**src/rtl/module_divisor_seq.sv**
```systemverilog
// Sequential restoring divider: one quotient bit per clock through an IDLE/CALC/DONE FSM.
// Optional macro DIV_EARLY_EXIT_EN finishes at once when the dividend is below a nonzero divisor.
module module_divisor_seq #(
    parameter int WIDTH = 4
) (
    input  logic             clk,
    input  logic             rst_in,
    input  logic             start,
    input  logic [WIDTH-1:0] A,
    input  logic [WIDTH-1:0] B,
    output logic [WIDTH-1:0] Q,
    output logic [WIDTH-1:0] R,
    output logic             busy,
    output logic             done,
    output logic             div_zero,
    output logic [1:0]       state_dbg_o
);

    localparam int CW = $clog2(WIDTH + 1);

    typedef enum logic [1:0] {
        S_IDLE = 2'd0,
        S_CALC = 2'd1,
        S_DONE = 2'd2
    } state_t;

    state_t           state_q, state_d;
    logic [WIDTH:0]   rem_q, rem_d;
    logic [WIDTH-1:0] dvd_q, dvd_d;
    logic [WIDTH-1:0] dsr_q, dsr_d;
    logic [CW-1:0]    cnt_q, cnt_d;
    logic [WIDTH-1:0] q_q, q_d;
    logic [WIDTH-1:0] r_q, r_d;
    logic             dz_q, dz_d;

    logic [WIDTH:0]   rem_sh;
    logic [WIDTH-1:0] dvd_sh;
    logic             early;

    // Handshake: start is a request sampled on every rising edge; it is accepted
    // only in IDLE or DONE, ignored while busy, and done pulses once per result.
    always_ff @(posedge clk or negedge rst_in) begin
        if (!rst_in) begin
            state_q <= S_IDLE;
            rem_q   <= '0;
            dvd_q   <= '0;
            dsr_q   <= '0;
            cnt_q   <= '0;
            q_q     <= '0;
            r_q     <= '0;
            dz_q    <= 1'b0;
        end else begin
            state_q <= state_d;
            rem_q   <= rem_d;
            dvd_q   <= dvd_d;
            dsr_q   <= dsr_d;
            cnt_q   <= cnt_d;
            q_q     <= q_d;
            r_q     <= r_d;
            dz_q    <= dz_d;
        end
    end

    always_comb begin
        state_d = state_q;
        rem_d   = rem_q;
        dvd_d   = dvd_q;
        dsr_d   = dsr_q;
        cnt_d   = cnt_q;
        q_d     = q_q;
        r_d     = r_q;
        dz_d    = dz_q;
        rem_sh  = '0;
        dvd_sh  = '0;
`ifdef DIV_EARLY_EXIT_EN
        early   = (A < B);
`else
        early   = 1'b0;
`endif

        case (state_q)
            S_IDLE, S_DONE: begin
                state_d = S_IDLE;
                if (start) begin
                    dvd_d = A;
                    dsr_d = B;
                    rem_d = '0;
                    cnt_d = CW'(WIDTH);
                    if (B == '0) begin
                        state_d = S_DONE;
                        q_d     = '1;
                        r_d     = A;
                        dz_d    = 1'b1;
                    end else if (early) begin
                        state_d = S_DONE;
                        q_d     = '0;
                        r_d     = A;
                        dz_d    = 1'b0;
                    end else begin
                        state_d = S_CALC;
                    end
                end
            end
            S_CALC: begin
                // Remainder is one bit wider than B so compare/subtract cannot wrap.
                rem_sh = {rem_q[WIDTH-1:0], dvd_q[WIDTH-1]};
                dvd_sh = dvd_q << 1;
                if (rem_sh >= {1'b0, dsr_q}) begin
                    rem_sh    = rem_sh - {1'b0, dsr_q};
                    dvd_sh[0] = 1'b1;
                end
                rem_d = rem_sh;
                dvd_d = dvd_sh;
                cnt_d = cnt_q - CW'(1);
                if (cnt_q == CW'(1)) begin
                    state_d = S_DONE;
                    q_d     = dvd_sh;
                    r_d     = rem_sh[WIDTH-1:0];
                    dz_d    = 1'b0;
                end
            end
            default: state_d = S_IDLE;
        endcase
    end

    assign Q           = q_q;
    assign R           = r_q;
    assign div_zero    = dz_q;
    assign busy        = (state_q == S_CALC);
    assign done        = (state_q == S_DONE);
    assign state_dbg_o = state_q;

endmodule

```
**config.mk**
```make
export PLATFORM = asap7
export DESIGN_NAME = module_divisor_seq
export DESIGN_NICKNAME = d
export VERILOG_FILES = /design/src/rtl/module_divisor_seq.sv
export SDC_FILE = /design/constraint.sdc
export NUM_CORES = 1
export LEC_CHECK = 0
export BUFFER_PORTS_ARGS = -buffer_cell BUFx2_ASAP7_75t_R
export CORE_MARGIN = 2
export CORE_UTILIZATION = 55
export CORNER = BC
export CTS_BUF_LIST = BUFx2_ASAP7_75t_R BUFx4_ASAP7_75t_R BUFx8_ASAP7_75t_R
export DETAILED_ROUTE_END_ITERATION = 8
export PLACE_DENSITY = 0.88
export SETUP_SLACK_MARGIN = 15.0
export SLEW_MARGIN = 20
export SYNTH_ARGS = -nofsm -noshare
export SYNTH_HDL_FRONTEND = slang
export SYNTH_SLANG_ARGS = --single-unit
```
**constraint.sdc**
```tcl
# times in ps, capacitances in fF
create_clock -name clk -period 440 [get_ports clk]
set_input_delay 88 -clock clk [delete_from_list [all_inputs] [get_ports clk]]
set_output_delay 88 -clock clk [all_outputs]
set_load 1 [all_outputs]
```
**asap7_excerpts/config.mk**
```make
# Some lines of asap7/config.mk
# The design's config.mk overrides what is set with ?=.
export DONT_USE_CELLS          = *x1p*_ASAP7* *xp*_ASAP7*
export DONT_USE_CELLS          += SDF* ICG*
export IO_PLACER_H             ?= M4
export IO_PLACER_V             ?= M5
export PLACE_DENSITY ?= 0.60
export MIN_ROUTING_LAYER       ?= M2
export MIN_CLK_ROUTING_LAYER   ?= M4
export MAX_ROUTING_LAYER       ?= M7
```
**asap7_excerpts/tech.lef**
```lef
# Some lines of asap7/lef/asap7_tech_1x_201209.lef
LAYER M1
  TYPE ROUTING ;
  DIRECTION VERTICAL ;
  PITCH 0.036 ;
  WIDTH 0.018 ;
END M1
LAYER M2
  TYPE ROUTING ;
  DIRECTION HORIZONTAL ;
  WIDTH 0.018 ;
  PITCH 0.045 0.036 ;
END M2
LAYER M3
  TYPE ROUTING ;
  DIRECTION VERTICAL ;
  PITCH 0.036 ;
  WIDTH 0.018 ;
END M3
LAYER M4
  TYPE ROUTING ;
  DIRECTION HORIZONTAL ;
  PITCH 0.048 ;
  WIDTH 0.024 ;
END M4
LAYER M5
  TYPE ROUTING ;
  DIRECTION VERTICAL ;
  PITCH 0.048 ;
  WIDTH 0.024 ;
END M5
LAYER M6
  TYPE ROUTING ;
  DIRECTION HORIZONTAL ;
  PITCH 0.064 ;
  WIDTH 0.032 ;
END M6
LAYER M7
  TYPE ROUTING ;
  DIRECTION VERTICAL ;
  PITCH 0.064 ;
  WIDTH 0.032 ;
  TYPE ROUTING ;
  DIRECTION VERTICAL ;
END M7
# Some lines of asap7/lef/asap7sc7p5t_28_R_1x_220121a.lef
SITE asap7sc7p5t
  CLASS CORE ;
  SIZE 0.054 BY 0.270 ;
END asap7sc7p5t
```
**asap7_excerpts/setRC.tcl**
```tcl
# Some lines of asap7/setRC.tcl
# kohm/um and fF/um, for estimates until the routed wires are extracted.
set_layer_rc -layer M2 -resistance 4.62311E-02 -capacitance 1.84542E-01
set_layer_rc -layer M3 -resistance 3.63251E-02 -capacitance 1.53955E-01
set_layer_rc -layer M4 -resistance 2.03083E-02 -capacitance 1.89434E-01
set_layer_rc -layer M5 -resistance 1.93005E-02 -capacitance 1.71593E-01
set_layer_rc -layer M6 -resistance 1.18619E-02 -capacitance 1.76146E-01
set_layer_rc -layer M7 -resistance 1.25311E-02 -capacitance 1.47030E-01
set_wire_rc -signal -resistance 3.23151E-02 -capacitance 1.73323E-01
set_wire_rc -clock -resistance 5.13971E-02 -capacitance 1.44549E-01
```
**asap7_excerpts/cells.lib**
```liberty
/* Excerpt of the cell library that the flow read, with its values unchanged. Cells: for some kinds
   of gate, the type with the most total area after synthesis of run 1. Some cells of the worst
   setup path after layout of run 1 are included. Some of that path's arcs have their delay table,
   with only the index points near the path's slews and loads. All files have the units and
   conditions of the first. Everything else is left out. */
/* asap7/lib/NLDM/asap7sc7p5t_AO_RVT_FF_nldm_211120.lib.gz */
library (asap7sc7p5t_AO_RVT_FF_nldm_211120) {
  delay_model : table_lookup;
  capacitive_load_unit (1,ff);
  leakage_power_unit : "1pW";
  time_unit : "1ps";
  voltage_unit : "1V";
  nom_temperature : 0;
  nom_voltage : 0.77;
  operating_conditions (PVT_0P77V_0C) {
    process : 1;
    temperature : 0;
    voltage : 0.77;
  }
  cell (AO21x1_ASAP7_75t_R) {
    area : 0.08748;
    leakage_power () {
      value : 82.0151;
    }
    pin (Y) {
      direction : output;
      function : "(A1 * A2) + (B)";
    }
    pin (A1) {
      direction : input;
      capacitance : 0.620008;
    }
    pin (A2) {
      direction : input;
      capacitance : 0.634173;
    }
    pin (B) {
      direction : input;
      capacitance : 0.634463;
    }
  }
}
/* asap7/lib/NLDM/asap7sc7p5t_INVBUF_RVT_FF_nldm_220122.lib.gz */
library (asap7sc7p5t_INVBUF_RVT_FF_nldm_211120) {
  lu_table_template (delay_template_7x7_x1) {
    variable_1 : input_net_transition;
    variable_2 : total_output_net_capacitance;
  }
  cell (BUFx2_ASAP7_75t_R) {
    area : 0.0729;
    pin (Y) {
      direction : output;
      function : "A";
      timing () {
        related_pin : "A";
        timing_sense : positive_unate;
        timing_type : combinational;
        cell_fall (delay_template_7x7_x1) {
          index_1 ("40, 80");
          index_2 ("1.44, 2.88, 5.76");
          values ( \
            "22.9131, 25.2633, 29.1814", \
            "29.5341, 32.0679, 36.0939" \
          );
        }
      }
    }
    pin (A) {
      direction : input;
      capacitance : 0.577042;
    }
  }
  cell (INVx1_ASAP7_75t_R) {
    area : 0.04374;
    leakage_power () {
      value : 32.6162;
    }
    pin (Y) {
      direction : output;
      function : "!A";
    }
    pin (A) {
      direction : input;
      capacitance : 0.683716;
    }
  }
  cell (INVx2_ASAP7_75t_R) {
    area : 0.05832;
    pin (Y) {
      direction : output;
      function : "!A";
      timing () {
        related_pin : "A";
        timing_sense : negative_unate;
        timing_type : combinational;
        cell_fall (delay_template_7x7_x1) {
          index_1 ("20, 40, 80");
          index_2 ("1.44, 2.88, 5.76, 11.52, 23.04, 46.08");
          values ( \
            "7.02784, 9.84565, 14.151, 21.0103, 34.3626, 60.9401", \
            "8.81972, 12.6278, 18.3764, 26.9845, 40.8532, 67.3162", \
            "10.8972, 15.9492, 23.5895, 35.3561, 52.8341, 80.2448" \
          );
        }
      }
    }
    pin (A) {
      direction : input;
      capacitance : 1.32045;
    }
  }
}
/* asap7/lib/NLDM/asap7sc7p5t_SIMPLE_RVT_FF_nldm_211120.lib.gz */
library (asap7sc7p5t_SIMPLE_RVT_FF_nldm_250407) {
  lu_table_template (delay_template_7x7) {
    variable_1 : input_net_transition;
    variable_2 : total_output_net_capacitance;
  }
  cell (NAND2x2_ASAP7_75t_R) {
    area : 0.1458;
    pin (Y) {
      direction : output;
      function : "(!A) + (!B)";
      timing () {
        related_pin : "A";
        timing_sense : negative_unate;
        timing_type : combinational;
        cell_rise (delay_template_7x7) {
          index_1 ("20, 40");
          index_2 ("5.76, 11.52, 23.04");
          values ( \
            "18.7669, 26.515, 41.8539", \
            "24.8643, 33.517, 48.88" \
          );
        }
      }
    }
    pin (A) {
      direction : input;
      capacitance : 2.09909;
    }
    pin (B) {
      direction : input;
      capacitance : 2.22176;
    }
  }
}
/* asap7/lib/NLDM/asap7sc7p5t_SEQ_RVT_FF_nldm_220123.lib */
library (asap7sc7p5t_SEQ_RVT_FF_nldm_220123) {
  lu_table_template (delay_template_7x7) {
    variable_1 : input_net_transition;
    variable_2 : total_output_net_capacitance;
  }
  cell (DFFASRHQNx1_ASAP7_75t_R) {
    area : 0.37908;
    leakage_power () {
      value : 190.671;
    }
    pin (QN) {
      direction : output;
      function : "IQN";
      timing () {
        related_pin : "CLK";
        timing_sense : non_unate;
        timing_type : rising_edge;
        cell_rise (delay_template_7x7) {
          index_1 ("20, 40, 80");
          index_2 ("2.88, 5.76, 11.52");
          values ( \
            "50.5411, 60.2201, 76.7139", \
            "54.4694, 64.1477, 80.6348", \
            "59.6159, 69.2883, 85.7843" \
          );
        }
      }
    }
    pin (CLK) {
      direction : input;
      capacitance : 0.503152;
    }
    pin (D) {
      direction : input;
      capacitance : 0.623429;
    }
    pin (RESETN) {
      direction : input;
      capacitance : 0.802909;
    }
    pin (SETN) {
      direction : input;
      capacitance : 1.16446;
    }
    ff (IQN,IQNN) {
      clear : "!SETN";
      clocked_on : "CLK";
      next_state : "!D";
      preset : "!RESETN";
    }
  }
}
```
# After elaboration in Yosys (flattened, before gate mapping)
# Index checks and enable logic that the tools add are counted.
# word_totals
out_inout_bits	13
inputBits	11
register_bits	26
elab_cells	48
# classes
muxes	24
order_cmp	1
n_addsub	2
eq_ne	6
n_reduce_logical	7
# ops
cell	count
$mux 4	9
$pmux 4 s2	4
$mux 2	3
$pmux 3 s2	1
$ge 5x4->1	1
$logic_not 4->1	1
$mux 1	4
$ne 2x2->1 const B	2
$pmux 2 s2	1
$reduce_and 2->1	2
$reduce_and 4->1	1
$sub 4x4->4	1
$eq 3x1->1 const B	1
$mux 3	1
$sub 3x1->3 const B	1
$eq 2x1->1 const B	1
$eq 2x2->1 const B	1
$logic_not 2->1	1
$ne 2x1->1 const B	1
$pmux 1 s2	1
$reduce_bool 2->1	1
$reduce_or 2->1	1

# Logic depth before layout (Yosys ltp)
# Gate-level depths: netlist of run 1.
# depth
word_depth	4
depth_mapped	8
depth_no_buf	8

# Worst setup path after synthesis of run 1
# No wires, ideal clock.
# synth_timing
path_type	in2reg
start	input port start
end	register q_q[0] (netlist: Q[0])
setup_slack_ps	225.5
n_path_buf	1
setup_time_ps	14.6
required_ps	425.4
path_stages	7
arrival_ps	199.9
cell_sequence	BUFx2 NAND2x2 OR2x2 INVx2 NOR2x2 OR3x1 OA21x2
# synth_between
elab_chain_len	2
# synth_lines
element	line	rtl
start: declaration	8	input logic start,
$ne 2x2->1 (no source line)	-	
$reduce_and 4->1 (no source line)	-	
end signal: assignment	58	q_q <= q_d;
end: declaration	32	logic [WIDTH-1:0] q_q, q_d;
# No other way between the ends.
# A chain may end at the register's enable or synchronous reset.

# Worst setup path after layout of run 1
# layout_timing
start	register state_q[0] (netlist: state_dbg_o[0])
end	output port busy
# layout_between
elab_chain_len	1
# layout_lines
element	line	rtl
start: declaration	27	state_t state_q, state_d;
start signal: assignment	53	state_q <= state_d;
$eq 2x1->1	129	assign busy = (state_q == S_CALC);
end: declaration	13	output logic busy,
# No other way between the ends.

# The excerpt's cells in the synthesized netlist of run 1
# synth_cell_usage
cell_type	count	total_area_um2
DFFASRHQNx1	26	9.856
AO21x1	12	1.050
INVx1	23	1.006
NAND2x2	2	0.292
INVx2	3	0.175
BUFx2	2	0.146
types not in the excerpt (31)	81	9.040
total	149	21.564

# Slew, load and delay along the final worst setup path of run 1
# Loads are pin plus wire capacitance. Wire resistance can move a delay away from a plain table lookup.
# layout_path_start
path_type	reg2out
launch_clk_at_ps	38.3
# layout_path_arcs
cell_type	pins	edge_in_out	input_wire_delay_ps	input_transition_ps	fanout	load_cap_fF	cell_delay_ps	out_arrival_ps
DFFASRHQNx1	CLK -> QN	rise -> rise	0.0	34.4	11	10.05	75.1	113.3
INVx2	A -> Y	rise -> fall	0.3	71.0	4	4.37	18.8	132.4
NAND2x2	A -> Y	fall -> rise	0.2	26.1	11	8.44	24.1	156.8
INVx2	A -> Y	rise -> fall	0.6	35.0	16	14.46	27.3	184.7
BUFx2	A -> Y	fall -> fall	1.5	45.1	1	1.27	23.4	209.6
# layout_path_end
arrival_ps	209.8
required_ps	352.0
setup_slack_ps	142.2

==> flow_metrics.env, run 1 <==
export IMPL_status="finished clean"
export IMPL_cp_data_required_time_ps=352
export IMPL_insertion_delay_ps=38
export IMPL_peakVddDrop_uv=5930
export IMPL_areaGrowthSynthToFinish_pct=18.4
export IMPL_fin_nets=210
export IMPL_dr_pass1_iters=2
export IMPL_die_x_um=10.3
export IMPL_drc_errors=0
export IMPL_wl_per_cell_um=1.76
export IMPL_layout_common_cells="26 x DFFASRHQNx1, 26 x TIEHIx1, 26 x BUFx2, 23 x INVx1, 12 x AO21x1"
export IMPL_yosys_area_share_simple=0.161
export IMPL_crit_chain="INVx2 -> NAND2x2 -> INVx2 -> BUFx2"
export IMPL_cts_buffer_depth=2
export IMPL_yosysSeqAreaShare=0.457
export IMPL_worst_setup_path_end_kind="output pin"
export IMPL_n_antenna_cell=0
export IMPL_cts_sinks=26
export IMPL_slew_viol_final=0
export IMPL_period_minus_slack_ps=298
export IMPL_reg2reg_depth=7
export IMPL_cp_arrival_ps=210
export IMPL_synthDistinctLibCells=37
export IMPL_cp_start_kind="register"
export IMPL_h_tree_depth=1
export IMPL_cp_slowest_stage_delay_ps=75
export IMPL_r2r_end="R[3]"
export IMPL_tightest_slew_ps=85.1
export IMPL_max_freq_mhz=3360
export IMPL_die_y_um=10.3
export IMPL_core_um2=36.6
export IMPL_tns_ps=0
export IMPL_post_cts_setup_buffers=0
export IMPL_ys_seq_elements=26
export IMPL_reg2reg_from="state_dbg_o[0]"
export IMPL_reg2reg_slack_ps=196
export IMPL_crit_type="register to output pin"
export IMPL_hp_start="div_zero"
export IMPL_io_buffers=23
export IMPL_cp_slowest_cell="DFFASRHQNx1"
export IMPL_num_fill_cells=185
export IMPL_p_leak_uw=0.0120
export IMPL_setup_viol=0
export IMPL_ys_flop_type="DFFASRHQNx1"
export IMPL_globalRouteTotalUtil=0.0483
export IMPL_fp_dieArea_um2=105
export IMPL_cp_depth=4
export IMPL_async_flop_share=1.00
export IMPL_start_util=0.590
export IMPL_root_buffer="BUFx2"
export IMPL_gp_congestion=0.517
export IMPL_grt_max_degree=27
export IMPL_drv_cap=0
export IMPL_synth_adder_area_share=0.00947
export IMPL_grt_pass1_vias=1441
export IMPL_syn_inst=149
export IMPL_vias=1583
export IMPL_period_share=0.677
export IMPL_core_rowCount=22
export IMPL_yosys_area_share_xor_xnor=0.0223
export IMPL_hold_viol_final=0
export IMPL_syn_area_per_cell_um2=0.145
export IMPL_cp_max_fo=16
export IMPL_drt_total_wl_um=423
export IMPL_hold_class="register to register"
export IMPL_whs_path_depth=1
export IMPL_viasPerCell=6.57
export IMPL_min_to="div_zero"
export IMPL_cts_buffers=3
export IMPL_clk_pin_slew_ps=34
export IMPL_gr_total_overflow=0
export IMPL_yosys_warnings=1
export IMPL_cts_hold_buf=0
export IMPL_cp_top_family="flip-flops"
export IMPL_slew_headroom=0.734
export IMPL_powerDensity_mw_per_mm2=21600
export IMPL_cts_tree="done"
export IMPL_ios=24
export IMPL_critPathBufInv=3
export IMPL_antenna_left=0
export IMPL_cts_repair_resized=0
export IMPL_rsz0062_at_grt="no"
export IMPL_grt_pass1_wl_um=682
export IMPL_utilization=0.698
export IMPL_startpoint="state_dbg_o[0]"
export IMPL_fin_worst_skew_ps=4.62
export IMPL_drive_above_1_share=0.330
export IMPL_syn_cell_area_um2=21.6
export IMPL_synth_comb_area_leader="compound AO/OA/AOI/OAI gates"
export IMPL_critPathMostFrequentCell="INVx2"
export IMPL_drtIter0Drc=23
export IMPL_synth_compound_area_frac=0.269
export IMPL_place_hpwl_um=341
## flip-flops by register name, indices dropped and copies added (netlist names)
name and flops:
dvd_q 4, cnt_q 3, state_dbg_o 2, Q 4
dsr_q 4, rem_q 4, R 4, div_zero 1
## stage by stage
stage                     area, um2  total power (uW)  hold slack [ps]  setup slack [ps]  cells
after floorplan                22.7               470             37.0               225    174
after global placement         25.2               509             38.3               195    237
after detailed placement       25.2               515             38.7               191    237
after CTS                      25.5               552             38.9               144    241
after global routing           25.5               572             39.9               134    241
final                          25.5               553             38.5               142    241
## power breakdown
group	internal, uW	switching (uW)
sequential	152	43.7
combinational	160	158
clock	10.7	27.9
## area by class of cell
type / instances / area (um2) / area share
timing repair buffer: 23 / 1.68 / 0.0657
clock inverter: 1 / 0.0729 / 0.00286
tie: 26 / 1.14 / 0.0445
clock buffer: 3 / 0.219 / 0.00857
sequential: 26 / 9.86 / 0.386
inverter: 28 / 1.33 / 0.0520
tap: 44 / 1.28 / 0.0503
multi-input combinational: 90 / 9.96 / 0.390
## worst max path at each step
stage	end	slack, ps
2_1_floorplan	Q[0]	225
3_3_place_gp	busy	195
3_5_place_dp	busy	191
4_1_cts	busy	144
5_1_grt	busy	134
6_report	busy	142
## cell families (layout without fill, tap and decap cells)
kind of cell | Yosys count | after routing
AO/OA/AOI/OAI | 50 | 50
adder cells (fa/ha/maj) | 1 | 1
XOR/XNOR | 3 | 3
AND/OR/NAND/NOR | 36 | 36
buffers and inverters | 32 | 55
flip-flops | 26 | 26
other | 1 | 26
## cells in the mapped netlist (3+ instances only)
cell type    number  area [um2]
DFFASRHQNx1      26        9.86
INVx1            23        1.01
AO21x1           12        1.05
AND3x1            8       0.700
OA211x2           8       0.933
NAND2x1           7       0.612
OA21x2            7       0.714
AND2x2            5       0.437
OR3x1             5       0.437
AOI21x1           4       0.467
OAI21x1           4       0.467
AND4x1            3       0.306
AOI22x1           3       0.437
INVx2             3       0.175
## layer usage
layer  routed length [um]  global-route usage  vias up
M7                      0                   0        -
M6                      0                   0        0
M5                     10              0.0130        0
M4                     52              0.0204       12
M3                    209              0.0960      131
M2                    151               0.105      860
M1                      -                   -      580
Note: power is estimated with default switching activity, not from simulation.
==> run 2: changes to the inputs <==
clock period = 280 ps   (was 440 ps; I/O delays follow)
==> flow_metrics.env, run 2 (synthesis gave the netlist of run 1 again) <==
export IMPL_status="finished clean"
export IMPL_cp_max_fo=16
export IMPL_dr_pass1_iters=3
export IMPL_critPathBufInv=2
export IMPL_period_share=0.833
export IMPL_die_y_um=10.3
export IMPL_period_minus_slack_ps=233
export IMPL_peakVddDrop_uv=8530
export IMPL_slew_headroom=0.741
export IMPL_place_hpwl_um=351
export IMPL_cts_buffers=3
export IMPL_cp_top_family="flip-flops"
export IMPL_h_tree_depth=1
export IMPL_crit_end="busy"
export IMPL_root_buffer="BUFx2"
export IMPL_worst_setup_path_end_kind="output pin"
export IMPL_layout_common_cells="26 x DFFASRHQNx1, 26 x TIEHIx1, 26 x BUFx2, 23 x INVx1, 12 x AO21x1"
export IMPL_clk_pin_slew_ps=35
export IMPL_drive_above_1_share=0.333
export IMPL_viasPerCell=6.48
export IMPL_cp_data_required_time_ps=224
export IMPL_cp_depth=3
export IMPL_drc_errors=0
export IMPL_drv_cap=0
export IMPL_cp_start_kind="register"
export IMPL_vias=1569
export IMPL_cp_slowest_stage_delay_ps=60
export IMPL_start_util=0.590
export IMPL_reg2reg_depth=8
export IMPL_core_um2=36.6
export IMPL_hold_viol_final=0
export IMPL_powerDensity_mw_per_mm2=34100
export IMPL_post_cts_setup_buffers=0
export IMPL_globalRouteTotalUtil=0.0498
export IMPL_fin_worst_skew_ps=4.55
export IMPL_max_freq_mhz=4290
export IMPL_gp_congestion=0.503
export IMPL_crit_type="register to output pin"
export IMPL_wl_per_cell_um=1.81
export IMPL_grt_max_degree=27
export IMPL_cp_slowest_cell="DFFASRHQNx1"
export IMPL_cts_repair_resized=0
export IMPL_r2r_end="R[2]"
export IMPL_tightest_slew_ps=82.9
export IMPL_wl_m2_um=165
export IMPL_place_inst=238
export IMPL_crit_chain="NAND2x2 -> INVx2 -> BUFx2"
export IMPL_dr_wl_m3_um=217
export IMPL_final_cell_count_no_fill=242
export IMPL_startpoint="state_dbg_o[1]"
export IMPL_io_buffers=23
export IMPL_p_int_uw=510
export IMPL_p_sw_uw=364
export IMPL_die_x_um=10.3
export IMPL_rsz0062_at_grt="no"
export IMPL_cp_arrival_ps=177
export IMPL_antenna_left=0
export IMPL_cts_tree="done"
export IMPL_drt_total_wl_um=439
export IMPL_insertion_delay_ps=39
export IMPL_slew_viol_final=0
export IMPL_tns_ps=0
export IMPL_fp_dieArea_um2=105
export IMPL_p_leak_uw=0.0121
export IMPL_gr_total_overflow=0
export IMPL_n_antenna_cell=0
export IMPL_reg2reg_from="dsr_q[0]"
export IMPL_pwr_share_seq=0.344
export IMPL_core_rowCount=22
export IMPL_hold_class="primary input to async pin"
export IMPL_areaGrowthSynthToFinish_pct=18.8
export IMPL_fin_nets=211
export IMPL_grt_pass1_wl_um=694
export IMPL_clockPowerShare=0.070
export IMPL_setup_viol=0
export IMPL_ios=24
export IMPL_m4WireLength_um=44
export IMPL_grt_pass1_vias=1436
export IMPL_cts_buffer_depth=2
export IMPL_switching_share=0.416
export IMPL_pwr_share_comb=0.586
export IMPL_cts_hold_buf=0
export IMPL_reg2reg_slack_ps=72
export IMPL_cts_sinks=26
export IMPL_drtIter0Drc=44
run 2: changes by cell type in the layout (fill, tap and decap cells not counted), sizes merged:
cell	change
BUF	+1
run 2: metrics by stage:
step	hold slack (ps)	total power (uW)	instance area [um2]	util	setup WS (ps)
2_1_floorplan	37.0	738	22.7	-	84.6
3_3_place_gp	38.4	806	25.3	0.693	77.5
3_5_place_dp	38.7	816	25.3	0.693	75.5
4_1_cts	25.7	874	25.6	0.701	48.1
5_1_grt	23.9	905	25.6	0.701	40.7
6_report	24.6	874	25.6	0.701	46.7
run 2: final cells by class:
class                      count  area (um2)
clock buffer                   3       0.219
clock inverter                 1      0.0729
fill                         192        10.9
inverter                      28        1.33
multi-input combinational     90        9.96
sequential                    26        9.86
tap                           44        1.28
tie                           26        1.14
timing repair buffer          24        1.76
run 2: power by group through the flow:
stage          registers [uW]  logic, uW  clock network [uW]
2_1_floorplan             296        442                   0
3_3_place_gp              303        503                   0
3_5_place_dp              305        511                   0
4_1_cts                   300        513                61.6
5_1_grt                   305        534                66.1
6_report                  301        512                61.0
run 2: routing by layer:
layer / track usage / share of wire
M7: 0 / 0
M6: 0 / 0
M5: 0.0153 / 0.027
M4: 0.0156 / 0.10
M3: 0.0960 / 0.49
M2: 0.115 / 0.38
run 2: how the worst min path moves through the flow:
stage,startpoint,slack (ps),depth (start not counted),endpoint
CTS,rst_in,26,1,Q[3]
finish,rst_in,25,1,Q[1]
global placement,div_zero,38,1,div_zero
floorplan,div_zero,37,1,div_zero
global route,rst_in,24,1,R[1]
detailed placement,div_zero,39,1,div_zero
